### config.mk
export PLATFORM = asap7
export DESIGN_NAME = dma_ring_scheduler
export DESIGN_NICKNAME = d
export VERILOG_FILES = /design/src/rtl/dma_pkg.sv /design/src/rtl/ring_ptr.sv /design/src/rtl/dma_ring_scheduler.sv
export SDC_FILE = /design/constraint.sdc
export NUM_CORES = 1
export LEC_CHECK = 0
export BUFFER_PORTS_ARGS = -buffer_cell BUFx4_ASAP7_75t_R
export CAP_MARGIN = 25
export CORE_ASPECT_RATIO = 1.5
export CORE_MARGIN = 1
export CORE_UTILIZATION = 35
export CORNER = WC
export CTS_BUF_LIST = BUFx4_ASAP7_75t_R BUFx8_ASAP7_75t_R BUFx16f_ASAP7_75t_R
export CTS_CLUSTER_SIZE = 10
export DETAILED_ROUTE_END_ITERATION = 8
export GPL_TIMING_DRIVEN = 0
export PLACE_DENSITY_LB_ADDON = 0.2
export SYNTH_ARGS = -nofsm -noshare
export SYNTH_HDL_FRONTEND = slang
export SYNTH_SLANG_ARGS = --single-unit
### constraint.sdc
# times in ps, capacitances in fF
create_clock -name CLK -period 3880 [get_ports CLK]
set_input_delay 776 -clock CLK [delete_from_list [all_inputs] [get_ports CLK]]
set_output_delay 776 -clock CLK [all_outputs]
set_load 0.5 [all_outputs]
### src/rtl/dma_pkg.sv
// Shared types and default widths for the simple_dma ring scheduler.
package dma_pkg;

  localparam int unsigned ADR_W_DEF  = 28;
  localparam int unsigned NBUF_W_DEF = 12;
  localparam int unsigned CNT_W_DEF  = 16;
  localparam int unsigned LINE_WORDS = 972;

  typedef enum logic [2:0] {
    IDLE  = 3'd0,
    ARM   = 3'd1,
    WAIT  = 3'd2,
    ISSUE = 3'd3,
    GAP   = 3'd4,
    DRAIN = 3'd5
  } state_e;

endpackage

### src/rtl/ring_ptr.sv
// Modulo-buf_num ring index: advances by step_i each cycle, cleared by clr_i.
module ring_ptr
  import dma_pkg::*;
#(
  parameter int unsigned NBUF_W = NBUF_W_DEF
) (
  input  logic              clk_i,
  input  logic              srst_i,
  input  logic              clr_i,
  input  logic [NBUF_W-1:0] step_i,
  input  logic [NBUF_W-1:0] buf_num_i,
  output logic [NBUF_W-1:0] idx_o
);

  localparam int unsigned SW = NBUF_W + 1;

  logic [NBUF_W-1:0] idx_q, idx_d;
  logic [SW-1:0]     sum;

  // step is never larger than buf_num, so one conditional subtract wraps
  always_comb begin
    sum = SW'(idx_q) + SW'(step_i);
    if (sum >= SW'(buf_num_i)) begin
      sum = sum - SW'(buf_num_i);
    end
    idx_d = clr_i ? '0 : sum[NBUF_W-1:0];
  end

  always_ff @(posedge clk_i) begin
    if (srst_i) begin
      idx_q <= '0;
    end else begin
      idx_q <= idx_d;
    end
  end

  assign idx_o = idx_q;

endmodule

### src/rtl/dma_ring_scheduler.sv
// Issues simple_dma commands into a ring of equal-size SDRAM buffers and
// tracks completions, fill level and write index for the host.
module dma_ring_scheduler
  import dma_pkg::*;
#(
  parameter int unsigned ADR_W           = ADR_W_DEF,
  parameter int unsigned NBUF_W          = NBUF_W_DEF,
  parameter int unsigned CNT_W           = CNT_W_DEF,
  parameter int unsigned MAX_OUTSTANDING = 1
) (
  input  logic              CLK,
  input  logic              SRST,
  input  logic [ADR_W-1:0]  CFG_BASE_ADR,
  input  logic [ADR_W-1:0]  CFG_BUF_SIZE,
  input  logic [NBUF_W-1:0] CFG_BUF_NUM,
  input  logic              CFG_CYCLIC,
  input  logic [CNT_W-1:0]  CFG_TOTAL,
  input  logic              RUN,
  input  logic              HOST_RELEASE,
  input  logic [CNT_W-1:0]  DMA_DONE_CNT,
  output logic              DMA_START,
  output logic [ADR_W-1:0]  DMA_START_ADR,
  output logic [ADR_W-1:0]  DMA_BUF_SIZE,
  output logic              BUSY,
  output logic [NBUF_W-1:0] WR_IDX,
  output logic [NBUF_W-1:0] FILLED,
  output logic [CNT_W-1:0]  DONE_TOTAL,
  output logic              IRQ,
  output logic              OVERRUN,
  output logic              ERR,
  output logic              FINISHED
);

  localparam int unsigned FW = NBUF_W + 1;

  state_e            state_q, state_d;
  logic              run_prev_q, run_prev_d;
  logic [CNT_W-1:0]  done_prev_q, done_prev_d;
  logic [CNT_W-1:0]  outstanding_q, outstanding_d;
  logic [CNT_W-1:0]  issued_q, issued_d;
  logic [ADR_W-1:0]  base_q, base_d;
  logic [ADR_W-1:0]  size_q, size_d;
  logic [NBUF_W-1:0] num_q, num_d;
  logic              cyclic_q, cyclic_d;
  logic [CNT_W-1:0]  total_q, total_d;
  logic [ADR_W-1:0]  issue_adr_q, issue_adr_d;
  logic              start_q, start_d;
  logic [ADR_W-1:0]  start_adr_q, start_adr_d;
  logic [ADR_W-1:0]  start_size_q, start_size_d;
  logic [NBUF_W-1:0] filled_q, filled_d;
  logic [CNT_W-1:0]  done_total_q, done_total_d;
  logic              irq_q, irq_d;
  logic              overrun_q, overrun_d;
  logic              err_q, err_d;
  logic              finished_q, finished_d;
  logic              busy_q, busy_d;

  logic [CNT_W-1:0]  delta_c, k_c;
  logic              over_c, rel_c, total_hit_c, can_issue_c;
  logic              issue_c, arm_c, issue_wrap_c;
  logic [NBUF_W-1:0] fill_base_c, issue_idx;
  logic [FW-1:0]     fill_sum_c, occ_c;

  ring_ptr #(.NBUF_W(NBUF_W)) u_issue_ptr (
    .clk_i     (CLK),
    .srst_i    (SRST),
    .clr_i     (arm_c),
    .step_i    (NBUF_W'(issue_c)),
    .buf_num_i (num_q),
    .idx_o     (issue_idx)
  );

  ring_ptr #(.NBUF_W(NBUF_W)) u_wr_ptr (
    .clk_i     (CLK),
    .srst_i    (SRST),
    .clr_i     (arm_c),
    .step_i    (NBUF_W'(k_c)),
    .buf_num_i (num_q),
    .idx_o     (WR_IDX)
  );

  always_comb begin
    state_d       = state_q;
    run_prev_d    = RUN;
    done_prev_d   = DMA_DONE_CNT;
    issued_d      = issued_q;
    base_d        = base_q;
    size_d        = size_q;
    num_d         = num_q;
    cyclic_d      = cyclic_q;
    total_d       = total_q;
    issue_adr_d   = issue_adr_q;
    start_d       = 1'b0;
    start_adr_d   = start_adr_q;
    start_size_d  = start_size_q;
    overrun_d     = overrun_q;
    finished_d    = finished_q;
    arm_c         = 1'b0;
    issue_c       = 1'b0;

    // Completions are clipped to what was actually issued; excess is an error
    delta_c      = DMA_DONE_CNT - done_prev_q;
    over_c       = (delta_c > outstanding_q);
    k_c          = over_c ? outstanding_q : delta_c;
    rel_c        = HOST_RELEASE && (filled_q != '0);
    fill_base_c  = filled_q - NBUF_W'(rel_c);
    fill_sum_c   = FW'(fill_base_c) + FW'(k_c);
    occ_c        = FW'(filled_q) + FW'(outstanding_q);
    issue_wrap_c = (issue_idx == (num_q - NBUF_W'(1)));
    total_hit_c  = (total_q != '0) && (issued_q == total_q);
    can_issue_c  = (outstanding_q < CNT_W'(MAX_OUTSTANDING))
                && ((total_q == '0) || (issued_q < total_q))
                && (cyclic_q || (occ_c < FW'(num_q)));

    outstanding_d = outstanding_q - k_c;
    done_total_d  = done_total_q + k_c;
    irq_d         = (k_c != '0);
    err_d         = err_q | over_c;
    if (fill_sum_c > FW'(num_q)) begin
      filled_d = num_q;
      if (cyclic_q) overrun_d = 1'b1;
      else          err_d     = 1'b1;
    end else begin
      filled_d = fill_sum_c[NBUF_W-1:0];
    end

    case (state_q)
      IDLE: begin
        if (RUN && !run_prev_q) state_d = ARM;
      end
      ARM: begin
        arm_c        = 1'b1;
        base_d       = CFG_BASE_ADR;
        size_d       = CFG_BUF_SIZE;
        num_d        = CFG_BUF_NUM;
        cyclic_d     = CFG_CYCLIC;
        total_d      = CFG_TOTAL;
        issue_adr_d  = CFG_BASE_ADR;
        filled_d     = '0;
        done_total_d = '0;
        issued_d     = '0;
        overrun_d    = 1'b0;
        err_d        = over_c;
        finished_d   = 1'b0;
        state_d      = WAIT;
      end
      WAIT: begin
        if (!RUN || total_hit_c) begin
          state_d = DRAIN;
        end else if (can_issue_c) begin
          issue_c       = 1'b1;
          start_d       = 1'b1;
          start_adr_d   = issue_adr_q;
          start_size_d  = size_q;
          outstanding_d = outstanding_d + CNT_W'(1);
          issued_d      = issued_q + CNT_W'(1);
          issue_adr_d   = issue_wrap_c ? base_q : (issue_adr_q + size_q);
          state_d       = ISSUE;
        end
      end
      ISSUE: state_d = GAP;
      GAP:   state_d = WAIT;
      DRAIN: begin
        if (outstanding_q == '0) begin
          if (total_hit_c) finished_d = 1'b1;
          state_d = IDLE;
        end
      end
      default: state_d = IDLE;
    endcase

    busy_d = (state_d != IDLE);
  end

  always_ff @(posedge CLK) begin
    if (SRST) begin
      state_q       <= IDLE;
      run_prev_q    <= 1'b0;
      done_prev_q   <= DMA_DONE_CNT;
      outstanding_q <= '0;
      issued_q      <= '0;
      base_q        <= '0;
      size_q        <= '0;
      num_q         <= '0;
      cyclic_q      <= 1'b0;
      total_q       <= '0;
      issue_adr_q   <= '0;
      start_q       <= 1'b0;
      start_adr_q   <= '0;
      start_size_q  <= '0;
      filled_q      <= '0;
      done_total_q  <= '0;
      irq_q         <= 1'b0;
      overrun_q     <= 1'b0;
      err_q         <= 1'b0;
      finished_q    <= 1'b0;
      busy_q        <= 1'b0;
    end else begin
      state_q       <= state_d;
      run_prev_q    <= run_prev_d;
      done_prev_q   <= done_prev_d;
      outstanding_q <= outstanding_d;
      issued_q      <= issued_d;
      base_q        <= base_d;
      size_q        <= size_d;
      num_q         <= num_d;
      cyclic_q      <= cyclic_d;
      total_q       <= total_d;
      issue_adr_q   <= issue_adr_d;
      start_q       <= start_d;
      start_adr_q   <= start_adr_d;
      start_size_q  <= start_size_d;
      filled_q      <= filled_d;
      done_total_q  <= done_total_d;
      irq_q         <= irq_d;
      overrun_q     <= overrun_d;
      err_q         <= err_d;
      finished_q    <= finished_d;
      busy_q        <= busy_d;
    end
  end

  assign DMA_START     = start_q;
  assign DMA_START_ADR = start_adr_q;
  assign DMA_BUF_SIZE  = start_size_q;
  assign BUSY          = busy_q;
  assign FILLED        = filled_q;
  assign DONE_TOTAL    = done_total_q;
  assign IRQ           = irq_q;
  assign OVERRUN       = overrun_q;
  assign ERR           = err_q;
  assign FINISHED      = finished_q;

endmodule

# Yosys cells after proc, flatten, opt, wreduce, memory -nomap -nowiden
# Index checks and enable logic that the tools add are counted.
# Widths: inputs -> output; s select.
dict set report classes {
  reduce_logical 26
  muxes 29
  n_addsub 14
  eq_ne 11
  magnitude_cmp 7
  n_bitwise 2
}
# operator n
set ops {}
lappend ops {{$mux 16} 6}
lappend ops {{$mux 28} 3}
lappend ops {{$pmux 28 s2} 1}
lappend ops {{$mux 12} 3}
lappend ops {{$add 16x1->16 const B} 2}
lappend ops {{$logic_not 16->1} 2}
lappend ops {{$pmux 16 s2} 1}
lappend ops {{$reduce_bool 16->1} 2}
lappend ops {{$sub 16x16->16} 2}
lappend ops {{$add 28x28->28} 1}
lappend ops {{$add 12x13->13} 2}
lappend ops {{$ge 13x12->1} 2}
lappend ops {{$sub 12x12->12} 2}
lappend ops {{$add 16x16->16} 1}
lappend ops {{$eq 16x16->1} 1}
lappend ops {{$gt 16x16->1} 1}
lappend ops {{$lt 16x1->1 const B} 1}
lappend ops {{$lt 16x16->1} 1}
lappend ops {{$pmux 3 s5} 1}
lappend ops {{$add 12x1->13} 1}
lappend ops {{$add 12x12->13} 1}
lappend ops {{$gt 13x12->1} 1}
lappend ops {{$lt 13x12->1} 1}
lappend ops {{$eq 12x12->1} 1}
lappend ops {{other kinds (21)} 49}
dict set report word_totals {
  ff_bits 279
}

# Longest topological paths before layout
# Gate-level depths: netlist of run 1.
dict set report depth {
  word_depth 10
  ltp_mapped 38
}

# Cells and area by module
# A second synthesis of run 1 with hierarchy kept.
dict set report hier_totals {
  cells_unflattened 2760
  hier_area_um2 334.626
}
# mod area_each_um2 n_inst cells_each
set modules_own_cells {}
lappend modules_own_cells {dma_ring_scheduler 272.486 1 2246}
lappend modules_own_cells {{ring_ptr (u_issue_ptr)} 31.128 1 257}
lappend modules_own_cells {{ring_ptr (u_wr_ptr)} 31.012 1 257}

# Worst setup path after synthesis of run 1
# No wires, ideal clock.
dict set report synth_timing {
  kind {input port to flip-flop}
  from {input DMA_DONE_CNT[0]}
  to {register u_wr_ptr.idx_q[0], in the netlist u_wr_ptr.idx_o[0]}
  setup_slack_ps 1596.2
  t_arrival_ps 2253.8
  setup_time_ps 30.0
  path_stages 34
  t_required_ps 3850.0
  path_cell_list {OR2x2 > FAx1 > INVx1 > MAJx2 > OA211x2 > BUFx3 > OA211x2 > OR5x1 > AND2x2 > MAJx2 > AO221x1 > BUFx6f > OR3x1 > BUFx6f > AO21x1 > BUFx6f > INVx4 > FAx1 > FAx1 > INVx1 > FAx1 > INVx1 > AO21x1 > AO221x1 > NAND3x1 > MAJx2 > AO211x2 > AO221x1 > AO221x1 > AO32x1 > AOI21x1 > BUFx2 > OR5x1 > OAI21x1}
}
dict set report synth_via {
  elab_chain_len 6
  elab_cells_between_ends 7
  cone_classes {add/sub (3); order compare (2); mux (2)}
}
# element line_no
set synth_lines {}
lappend synth_lines {{from (decl)} dma_ring_scheduler.sv:20} ;# input logic [CNT_W-1:0] DMA_DONE_CNT,
lappend synth_lines {{$sub 16x16->16 *} dma_ring_scheduler.sv:102} ;# delta_c = DMA_DONE_CNT - done_prev_q;
lappend synth_lines {{$gt 16x16->1} dma_ring_scheduler.sv:103} ;# over_c = (delta_c > outstanding_q);
lappend synth_lines {{$mux 16 *} dma_ring_scheduler.sv:104} ;# k_c = over_c ? outstanding_q : delta_c;
lappend synth_lines {{$add 12x12->13 *} ring_ptr.sv:22} ;# sum = SW'(idx_q) + SW'(step_i);
lappend synth_lines {{$sub 12x12->12 / $ge 13x12->1 (equally long branches)} {ring_ptr.sv:24, ring_ptr.sv:23}}
lappend synth_lines {{$mux 12 *} ring_ptr.sv:23} ;# if (sum >= SW'(buf_num_i)) begin
lappend synth_lines {{to (signal assigned)} ring_ptr.sv:33} ;# idx_q <= idx_d;
lappend synth_lines {{to (decl)} ring_ptr.sv:17} ;# logic [NBUF_W-1:0] idx_q, idx_d;
# Mark *: on every way between the ends. The rest lies on a longest branch, timed or not.
# A chain may end at the register's enable or synchronous reset.

# Worst setup path after layout of run 1
# Same ends and word-level chain as after synthesis.

==> results.txt, run 1 <==
The CTS clock-pin slew for the worst setup and hold paths came out at 18 ps. The most repeated library cell on the critical path is FAx1. The detailed placer's ending HPWL came out at 7510 um. The later pin in the worst-skew pair is clocked with a latency of 154 ps. The starting density of the core came out at 35.3%. The average wire per standard cell is 2.96 um.

The die is 39.3 um tall. The maximum buffer depth of the clock tree came out at 3. The root buffer cell chosen for the clock tree is BUFx8.

Once detail routing completed, the nets flagged for antenna violations numbered 0. The wire length after detailed routing is 9390 um. Counting every sink on the clock net gives 279. The post-CTS setup-driven buffer insertion count is 0. After floorplanning, the core was divided into 137 placement rows. The power density over the cells is 1250 nW/um2. The hold violation total from the final report came out at 0. The number of nets in the synthesized netlist is 2,781. The detailed-router iteration count before antenna repair is 4. Across all setup checks in the final design, the least slack found is 1502 ps. The highest-delay cell along the critical path is FAx1. The synthesized area per cell is 0.122 um2. Max-cap violations in this run came to 0. Data on the critical path is required at its endpoint by 3998 ps. Global routing finished with a remaining overflow of 0.

The count of hold-fix buffers inserted at cts came out at 0. During I/O placement, the number of pins put on the boundary was 207. The global routing usage summed across all routing layers came out at 10.4%. Along the worst path, the maximum fanout reaches 10. The global-route wire length before repair is 13,400 um. The post-synthesis instance area is 324 um2.

The library cells used most frequently in the layout, excluding fill and tap cells, are 334 x BUFx2, 279 x DFFHQNx1, 273 x INVx1. The worst vdd rail ir drop came out at 0.468 mV. Setup violations remaining at the end of the flow were counted as 0. The via count of the first global-routing pass is 22,500. The total clock buffers created by CTS came out at 31. In this run the static leakage power is 4.94 uW.

By area the synthesized netlist is led by DFFHQNx1 25%, XNOR2x2 10%, OA211x2 8.6%, BUFx2 7.5%, NAND2x1 5.2%. The largest area contributor in the synthesized netlist is DFFHQNx1. The post-CTS resize count came out at 0. The portion of the clock cycle consumed by the worst path in the final layout is 61.3%.

The core region is 917 um2. The critical path launch point type is a primary input. The classification of the worst-slack hold path is flop to flop. The synthesis-to-finish area growth is 12.0%. The maximum level of the CTS H-tree came out at 1.

The residual DRC count is 0. Adding up every negative setup slack in the final design gives 0 ps. The worst setup skew after layout came out at 19.3 ps. The critical path is of the primary input to flop type. Setup repair after global routing left no endpoint under its margin. The count of mapped cells out of synthesis came out at 2,654. In the routed layout, each cell is associated on average with a via count of 7.80.

In this design, the stage delay of the slowest critical-path cell is 181 ps. The layout cell share with drive strength beyond 1 came out at 51.1%. Subtracting the final worst setup slack from the clock period gives 2378 ps. The number of antenna repair diodes came out at 0.

Static timing analysis puts the maximum clock frequency at 421 MHz. The count of buffers inserted at the top-level ports came out at 205. Leaving out fill and tap cells, the most frequent cell in the layout is BUFx2. The share of the synthesized area in the top cell type is 25.1%. The worst setup path is captured at a flop. In this run, distinct cell masters in the synthesized netlist total 51. Summing over every cut layer, the via total after detailed routing is 24,700. The width of the die is 26.8 um.

STA puts the critical path data arrival time at 2495 ps. The routability congestion estimate is 0.627. The pin count of the biggest net entering global routing is 17. The final net count is 3,019. The worst-case setup slack after placement came out at 1358 ps. The sequential cell area fraction in the yosys report came out at 25.1%. For this run, the number of Yosys warnings is 1. TritonCTS built the clock tree. The total count of max-transition violations in the final report came out at 0. The floorplan die area is 1050 um2. The initial DRC count came out at 534.

The worst max-slew margin expressed relative to the limit came out at 25.5%. The run finished with clean final reports. After synthesis the netlist holds a flip-flop and latch count of 279. For the pin with the worst max-slew slack, the measured transition is 238 ps.
## power breakdown
group / total (uW) / internal, uW / switching [uW]
Sequential: 96.9 / 85.6 / 10.6
Combinational: 287 / 152 / 131
Clock: 71.0 / 42.2 / 28.6
## flip-flops by register name, indices dropped and copies added (netlist names), 3 cells and up
| name | flops |
|---|---|
| DMA_BUF_SIZE | 28 |
| DMA_START_ADR | 28 |
| base_q | 28 |
| issue_adr_q | 28 |
| size_q | 28 |
| DONE_TOTAL | 16 |
| done_prev_q | 16 |
| issued_q | 16 |
| outstanding_q | 16 |
| total_q | 16 |
| FILLED | 12 |
| num_q | 12 |
| u_issue_ptr.idx_o | 12 |
| u_wr_ptr.idx_o | 12 |
| state_q | 3 |
## synthesized netlist by cell type, drive strengths merged
cell      n
OR4      28
AO211    12
AOI21    40
OA21     62
OA221     2
AND5     17
OA31     16
OA22     10
NOR3     11
AOI211   12
NAND3     3
OAI21    29
AO221    38
AO33      2
AO31      9
INV     275
NAND2   194
AND3     66
OR5      14
AOI221    4
AO21    148
OAI22     3
AOI22     8
AO22     12
AO32     10
DFFHQN  279
OA222     5
MAJ     108
XOR2     55
OR3     127
FA       22
XNOR2   205
BUF     350
OA211   239
NOR2     44
OR2      49
AND4     34
AND2    111
AO222     1
## worst max-delay path: cells and delay by family
family                     cells  cell delay [ps]
adders and majority gates      7              575
AOI/OAI and AO/OA             11              447
buffers and inverters          7              258
and+or+nand+nor                7              425
## worst paths after layout
path / from / end / slack, ps / cells after the start
min reg2reg: FINISHED / FINISHED / 84 / 1
min: FINISHED / FINISHED / 84 / 1
max reg2reg: done_prev_q[0] / u_wr_ptr.idx_o[0] / 2063 / 31
max: DMA_DONE_CNT[0] / u_wr_ptr.idx_o[0] / 1502 / 32
## per-stage QoR
step                area (um2)  power, uW  utilization, %  instances  hold slack (ps)
floorplan                  324        344               -       2654             76.3
global route               363        470            39.6       3166             87.9
global placement           353        382            38.5       3133             80.3
CTS                        363        456            39.6       3166             83.9
finish                     363        455            39.6       3166             84.1
detailed placement         353        384            38.5       3133             83.7
## area by class of cell
cell class	count	area, um2
Sequential cell	279	81.4
Buffer	350	26.1
Tap cell	274	7.99
Multi-Input combinational cell	1750	204
Timing Repair Buffer	205	20.9
Clock buffer	32	9.61
Clock inverter	1	0.437
Inverter	275	12.1
Fill cell	4604	554
## cell families after synthesis
family,share of synthesized area [%]
and+or+nand+nor,19.9
AOI/OAI and AO/OA,24.6
buffers and inverters,11.8
DFF,25.1
xor gates and xnor gates,12.9
adders and majority gates,5.76
## per-layer routing
layer	up-vias	wire length (um)	part of all wire [%]	GRT usage, %
M1	9410	-	-	-
M2	13900	3290	35	20.5
M3	1159	5120	55	24.4
M4	194	630	6.7	2.02
M5	0	344	3.7	2.61
M6	0	0	0	0
M7	-	0	0	0
(Power assumes the default switching activity.)
==> inputs of run 2 (changes only) <==
--- a/config.mk
+++ b/config.mk
@@ -5,6 +5,7 @@
 export SDC_FILE = /design/constraint.sdc
 export NUM_CORES = 1
 export LEC_CHECK = 0
+export ABC_AREA = 1
 export BUFFER_PORTS_ARGS = -buffer_cell BUFx4_ASAP7_75t_R
 export CAP_MARGIN = 25
 export CORE_ASPECT_RATIO = 1.5
==> constraint.sdc (replaced) <==
# times in ps, capacitances in fF
create_clock -name CLK -period 1920 [get_ports CLK]
set_input_delay 384 -clock CLK [delete_from_list [all_inputs] [get_ports CLK]]
set_output_delay 384 -clock CLK [all_outputs]
set_load 0.5 [all_outputs]
==> results.txt, run 2 <==
The maximum buffer depth of the clock tree is 3. The accumulated negative setup slack came out at 0 ps. The highest cell delay on the worst timing path came out at 90 ps. Sorting the synthesized cells by area gives the leading types as DFFHQNx1 24%, NAND2x1 8.6%, OA21x2 8.4%, NOR2x1 7.7%, AOI21x1 7.7%. In this run the core area contains 140 standard-cell rows.

Synthesis inferred 279 register bits. The wire length after detailed routing came out at 9310 um. Among cell families on the critical path, the largest total delay comes from simple AND/OR/NAND/NOR gates.

The total number of vias is 25,100. The slew at the pin closest to its max-slew limit came out at 205 ps. The worst vdd rail ir drop came out at 0.933 mV. The starting density of the core came out at 35.3%.

The path with the worst hold slack has its endpoint at base_q[15]. The initial DRC count came out at 386. The nature of the critical path endpoint is a flop. The post-route M2 wirelength came out at 3500 um. The detailed-router iteration count before antenna repair came out at 4. The run finished with clean final reports.

The number of antenna repair diodes came out at 0. The largest total area in the synthesized netlist belongs to DFFHQNx1. The critical path data required time is 2032 ps.

In this run the worst hold path is classified as flop to flop. The routability congestion estimate came out at 0.603. Detailed routing placed a total of 594 um of wire on M4. Summed over all nets, the half-perimeter wirelength after detailed placement is 7700 um. The layout cell share with drive strength beyond 1 came out at 33.7%. The average via count per standard cell came out at 7.03. The routed design could run at a clock period as short as 1749 ps. The endpoint identified for the worst register-to-register timing path is u_wr_ptr.idx_o[0]. The synthesized design devotes to its leading area cell type 24.1% of total area. After detailed routing, the number of remaining DRC violations is 0.

The number of top-level pins is 207. Buffers inserted to repair hold after CTS numbered 0. The number of different library cells in the post-synthesis netlist came out at 45.

The average wire per standard cell came out at 2.61 um. The sequential cell area fraction in the yosys report is 24.1%. The via count of the first global-routing pass came out at 23,000. Leaving out fill and tap cells, the most frequent cells in the layout are 472 x INVx1, 331 x NAND2x1, 296 x NOR2x1. By startpoint and endpoint, the worst setup path is classified as primary input to flop.

The data arrival time at the worst-slack endpoint is 1861 ps. The final count of negative-setup-slack endpoints came out at 0. The global routing usage summed across all routing layers came out at 10.0%. The startpoint identified for the worst register-to-register timing path is done_prev_q[0]. The synthesis-to-finish area growth is 12.2%. Leaving out fill and tap cells, the most frequent cell in the layout is INVx1.

Setup repair after global routing left no endpoint under its margin. The number of nets in the synthesized netlist is 3,110. The width of the die came out at 27.4 um. The M3 wire length came out at 5050 um.

The floorplan die area came out at 1100 um2. The achievable frequency came out at 572 MHz. The final net count came out at 3,350.

The number of cells on the worst hold path came out at 1. The post-CTS resize count is 0. The clock root buffer master is BUFx8. In the synthesized netlist the async set-or-reset flop fraction comes to 0%. The mapped netlist covers 338 um2. The sum of internal, switching and leakage power is 977 uW.

The number of max-capacitance violations reported came out at 0. The hold violation total from the final report came out at 0. Input and output buffers added on the ports amount to 205. TritonCTS built the clock tree. The worst setup skew after layout is 16.9 ps. The power density over the cells is 2580 nW/um2. Measured in cells, the most critical reg-to-reg path has a length of 34. STA classifies the critical path startpoint as a primary input. The global-route wire length before repair is 13,600 um. The die boundary height is 40.1 um. Sorting the synthesized cells by how often they occur yields 472 x INVx1, 331 x NAND2x1, 296 x NOR2x1, 279 x DFFHQNx1, 278 x OA21x2. Together, buffers and inverters on the worst path number 8. The post-CTS setup-driven buffer insertion count is 0.

The synthesized area per cell is 0.113 um2. The worst-case setup slack after placement came out at 29.6 ps. The final non-filler cell total is 3,574. The total clock buffers created by CTS came out at 31. In this run, placement finished with an instance count of 3,541.

The leakage power came out at 4.79 uW. The remaining global-route overflow came out at 0. For this run, the number of Yosys warnings is 1. The clock latency on the worst-skew pair came out at 150 ps. The pin count of the biggest net entering global routing came out at 16. The setup check on the worst reg-to-reg path leaves a slack of 351 ps. The highest-delay cell along the critical path is AOI21x1. Among all cell types in the netlist, the one instantiated most often is INVx1.

Among the stages of the critical path, the cell type that occurs most often is NOR2x1. The remaining number of nets flagged by the antenna check after routing is 0. The worst max-slew margin expressed relative to the limit is 35.9%.

In the synthesized netlist, the number of instances is 2,983. The clock net in this run drives a total of 279 sinks. The CTS clock-pin slew for the worst setup and hold paths is 19 ps. The smallest setup slack after layout came out at 171 ps. The floorplan core area is 957 um2. Along the worst path, the maximum fanout reaches 10.

The most used flip-flop cell after synthesis is DFFHQNx1. The startpoint identified for the worst hold timing path is base_q[15]. CTS built an H-tree with a depth of 1. The total count of max-transition violations in the final report was 0.

The portion of the clock cycle consumed by the worst path in the final layout is 91.1%.
run 2: final cells by class:
| type | count | area (um2) |
|---|---|---|
| Multi-Input combinational cell | 2046 | 222 |
| Inverter | 491 | 21.8 |
| Timing Repair Buffer | 207 | 21.1 |
| Clock buffer | 32 | 9.61 |
| Tap cell | 351 | 10.2 |
| Sequential cell | 279 | 81.4 |
| Clock inverter | 1 | 0.146 |
| Buffer | 167 | 12.5 |
| Fill cell | 5194 | 578 |
run 2: metrics by stage:
step / utilization, % / hold WS, ps / instance area [um2]
after detailed placement: 38.6 / 76.8 / 369
after CTS: 39.6 / 77.1 / 379
after global placement: 38.6 / 76.7 / 369
after floorplan: - / 74.1 / 338
final: 39.6 / 76.7 / 379
after global routing: 39.6 / 83.1 / 379
run 2: routing by layer:
layer / GRT usage [%] / vias up / share of wire, %
M1: - / 10000 / -
M2: 20.9 / 14100 / 38
M3: 23.4 / 922 / 54
M4: 2.17 / 110 / 6.4
M5: 1.52 / 0 / 1.9
M6: 0 / 0 / 0
M7: 0 / - / 0
run 2: worst max path at each step:
stage / start / to / slack [ps] / cells past startpoint
3_5_place_dp: DMA_DONE_CNT[0] / u_wr_ptr.idx_o[0] / 30 / 35
2_1_floorplan: DMA_DONE_CNT[0] / u_wr_ptr.idx_o[3] / 273 / 33
5_1_grt: DMA_DONE_CNT[0] / u_wr_ptr.idx_o[0] / 123 / 34
4_1_cts: DMA_DONE_CNT[0] / u_wr_ptr.idx_o[0] / 181 / 35
6_report: DMA_DONE_CNT[0] / u_wr_ptr.idx_o[0] / 171 / 35
3_3_place_gp: DMA_DONE_CNT[0] / u_wr_ptr.idx_o[4] / 19 / 30
run 2: logic make-up (layout without fill, tap and decap cells):
group | Yosys count | after routing | share of synthesized area [%]
AO/OA/AOI/OAI | 922 | 922 | 30.4
adder cells (fa/ha/maj) | 38 | 38 | 1.95
XOR/XNOR | 162 | 162 | 7.71
AND/OR/NAND/NOR | 924 | 924 | 25.7
flip-flops | 279 | 279 | 24.1
buffers and inverters | 658 | 898 | 10.2
run 2: worst register-to-register path: cells and delay by family, from the launching register on:
family	cells	stage delay, ps
DFF	1	86
and+or+nand+nor	15	546
AOI/OAI and AO/OA	8	337
xor gates and xnor gates	1	71
buffers and inverters	7	304
adders and majority gates	3	191
run 2: power by group:
group          leakage [uW]  switching, uW  internal (uW)  total (uW)
Combinational          3.83            384            260         647
Clock                 0.212           56.0           84.4         141
Sequential            0.749           17.5            171         189
Total                  4.79            457            515         977
==> inputs of run 3 (changes only) <==
--- a/config.mk
+++ b/config.mk
@@ -8,6 +8,8 @@
 export ABC_AREA = 1
 export BUFFER_PORTS_ARGS = -buffer_cell BUFx4_ASAP7_75t_R
 export CAP_MARGIN = 25
+export CELL_PAD_IN_SITES_DETAIL_PLACEMENT = 1
+export CELL_PAD_IN_SITES_GLOBAL_PLACEMENT = 2
 export CORE_ASPECT_RATIO = 1.5
 export CORE_MARGIN = 1
 export CORE_UTILIZATION = 35
@@ -15,6 +17,7 @@
 export CTS_BUF_LIST = BUFx4_ASAP7_75t_R BUFx8_ASAP7_75t_R BUFx16f_ASAP7_75t_R
 export CTS_CLUSTER_SIZE = 10
 export DETAILED_ROUTE_END_ITERATION = 8
+export GPL_ROUTABILITY_DRIVEN = 0
 export GPL_TIMING_DRIVEN = 0
 export PLACE_DENSITY_LB_ADDON = 0.2
 export SYNTH_ARGS = -nofsm -noshare
==> results.txt, run 3 (synthesis results as in run 2) <==
The flow ran to the end, and the final reports show no timing, DRC or antenna violations. The area after detailed placement came out at 369 um2. The clock reaches the later pin of the worst-skew pair after 149 ps. The number of max-capacitance violations reported is 0. For this run, design rule violations remaining after detail routing come to 0. The number of cells on the worst reg-to-reg path is 34.

The post-CTS resize count came out at 0. From bottom edge to top edge, the die measures 40.1 um. The slowest stage of the critical path belongs to the cell AOI21x1. The starting density of the core came out at 35.3%.

The via count of the first global-routing pass was 25,100. The synthesis-to-finish area growth is 12.1%. The width of the die is 27.4 um. The row count came out at 140. The worst register-to-register path ends at u_wr_ptr.idx_o[7]. On the worst path, the slowest cell contributes a delay of 94 ps. The average via count per standard cell came out at 7.05. The remaining number of nets flagged by the antenna check after routing is 0. The post-CTS setup-driven buffer insertion count came out at 0. The achievable frequency is 570 MHz. The worst register-to-register path begins at done_prev_q[0]. The average wire per standard cell came out at 2.83 um. After clock tree synthesis, the clock-pin slew on the worst setup and hold paths is 18 ps.

In this run the register-to-register setup slack is 354 ps. The count of hold-fix buffers inserted at cts is 0. In this run, CTS created clock tree buffers numbering 31. The post-route M2 wirelength came out at 3390 um.

The wire length after detailed routing is 10,100 um. The post-route cell area is 379 um2. Headroom to the max-slew limit came out at 38.4%. Entering global routing, the biggest net connects 15 pins. The critical path data required time is 2028 ps. The highest net fanout along the worst path came out at 10. The classification of the worst setup path is primary input to flop. For the finished layout, the period the worst path requires is 1755 ps. After filler insertion, the fill cell instance count of the layout stands at 6,193. The sum of internal, switching and leakage power came out at 984 uW. Clock tree synthesis selected as its root buffer the cell BUFx8. The detailed-router iteration count before antenna repair came out at 4. The final count of negative-setup-slack endpoints is 0. The count of buffers inserted at the top-level ports is 205. The accumulated negative setup slack is 0 ps.

The M3 wire length is 5930 um. The worst hold slack is 78.7 ps. The slew at the pin closest to its max-slew limit is 197 ps. By instance count, the cell type seen most on the critical path is NOR2x1. The total count of max-transition violations in the final report came out at 0. Once detailed placement completed, the half-perimeter wirelength came to 8610 um. The global-route wire length before repair came out at 14,700 um. The worst hold path belongs to the class flop to flop.

The leakage power is 4.79 uW. The number of antenna repair diodes is 0. The number of top-level pins came out at 207. Global routing consumed, over all layers together, 10.9% of the routing resources. The remaining global-route overflow came out at 0. The number of cells on the worst hold path came out at 1.

VDD sags by at most 0.941 mV. In the layout the commonest cells are 472 x INVx1, 331 x NAND2x1, 296 x NOR2x1. The M4 layer wire length in the routed design came out at 522 um. The maximum buffer depth of the clock tree came out at 3.

The core region is 957 um2. Leaving out fill and tap cells, the most frequent cell in the layout is INVx1. Of the available clock period, the critical path in the final layout requires 91.4%. The data arrival time at the worst-slack endpoint is 1862 ps. The maximum level of the CTS H-tree is 1.

In this run the most critical hold path is launched from base_q[15]. TritonCTS built the clock tree. STA classifies the critical path startpoint as a primary input.

The layout cell share with drive strength beyond 1 is 33.7%. The hold violation total from the final report came out at 0. The final net count is 3,350.

The total number of vias is 25,200. The path with the worst hold slack has its endpoint at base_q[15]. The initial DRC count came out at 333.

The floorplan step defined a die boundary enclosing 1100 um2. Setup repair after global routing left no endpoint under its margin. The worst setup path is captured at a flop. The worst setup skew after layout is 17.8 ps. Counting every sink on the clock net gives 279.

The power density over the cells came out at 2600 nW/um2.
-- run 3: worst max-delay path by stage --
stage,slack [ps],cells after the start,endpoint,start
detailed placement,11,34,u_wr_ptr.idx_o[5],DMA_DONE_CNT[0]
finish,165,35,u_wr_ptr.idx_o[7],DMA_DONE_CNT[0]
global route,93,34,u_wr_ptr.idx_o[7],DMA_DONE_CNT[0]
CTS,153,35,u_wr_ptr.idx_o[5],DMA_DONE_CNT[0]
floorplan,273,33,u_wr_ptr.idx_o[3],DMA_DONE_CNT[0]
global placement,12,35,u_wr_ptr.idx_o[6],DMA_DONE_CNT[0]
-- run 3: report_power, final --
part / leakage [uW] / internal [uW] / switching (uW)
Combinational: 3.83 / 260 / 390
Clock: 0.210 / 83.7 / 56.0
Sequential: 0.749 / 171 / 17.8
-- run 3: cell type report --
| type | instances | area (um2) | share of cell area [%] |
|---|---|---|---|
| sequential | 279 | 81.4 | 21.5 |
| multi-input combinational | 2046 | 222 | 58.7 |
| buffer | 167 | 12.5 | 3.31 |
| inverter | 491 | 21.8 | 5.76 |
| tap | 351 | 10.2 | 2.70 |
| timing repair buffer | 207 | 21.1 | 5.56 |
| clock buffer | 32 | 9.61 | 2.54 |
-- run 3: critical path, delay by kind of cell --
family	cells	cell delay, ps
buf+inv	8	329
simple gates	15	524
fa+ha+maj	3	190
compound gates	8	344
xor+xnor	1	71
-- run 3: metal layers --
| layer | GRT usage, % | vias to the layer above | share of wire, % |
|---|---|---|---|
| M4 | 2.01 | 148 | 5.2 |
| M6 | 0 | 0 | 0 |
| M5 | 2.09 | 0 | 2.8 |
| M2 | 20.1 | 14200 | 33 |
| M1 | - | 10000 | - |
| M3 | 27.6 | 791 | 59 |
| M7 | 0 | - | 0 |
-- run 3: per-stage QoR --
| stage | utilization [%] | cells | setup WS, ps |
|---|---|---|---|
| after floorplan | - | 2983 | 273 |
| after global placement | 38.6 | 3539 | 12.2 |
| after detailed placement | 38.6 | 3541 | 11.4 |
| after CTS | 39.6 | 3573 | 153 |
| after global routing | 39.6 | 3573 | 92.9 |
| final | 39.6 | 3573 | 165 |
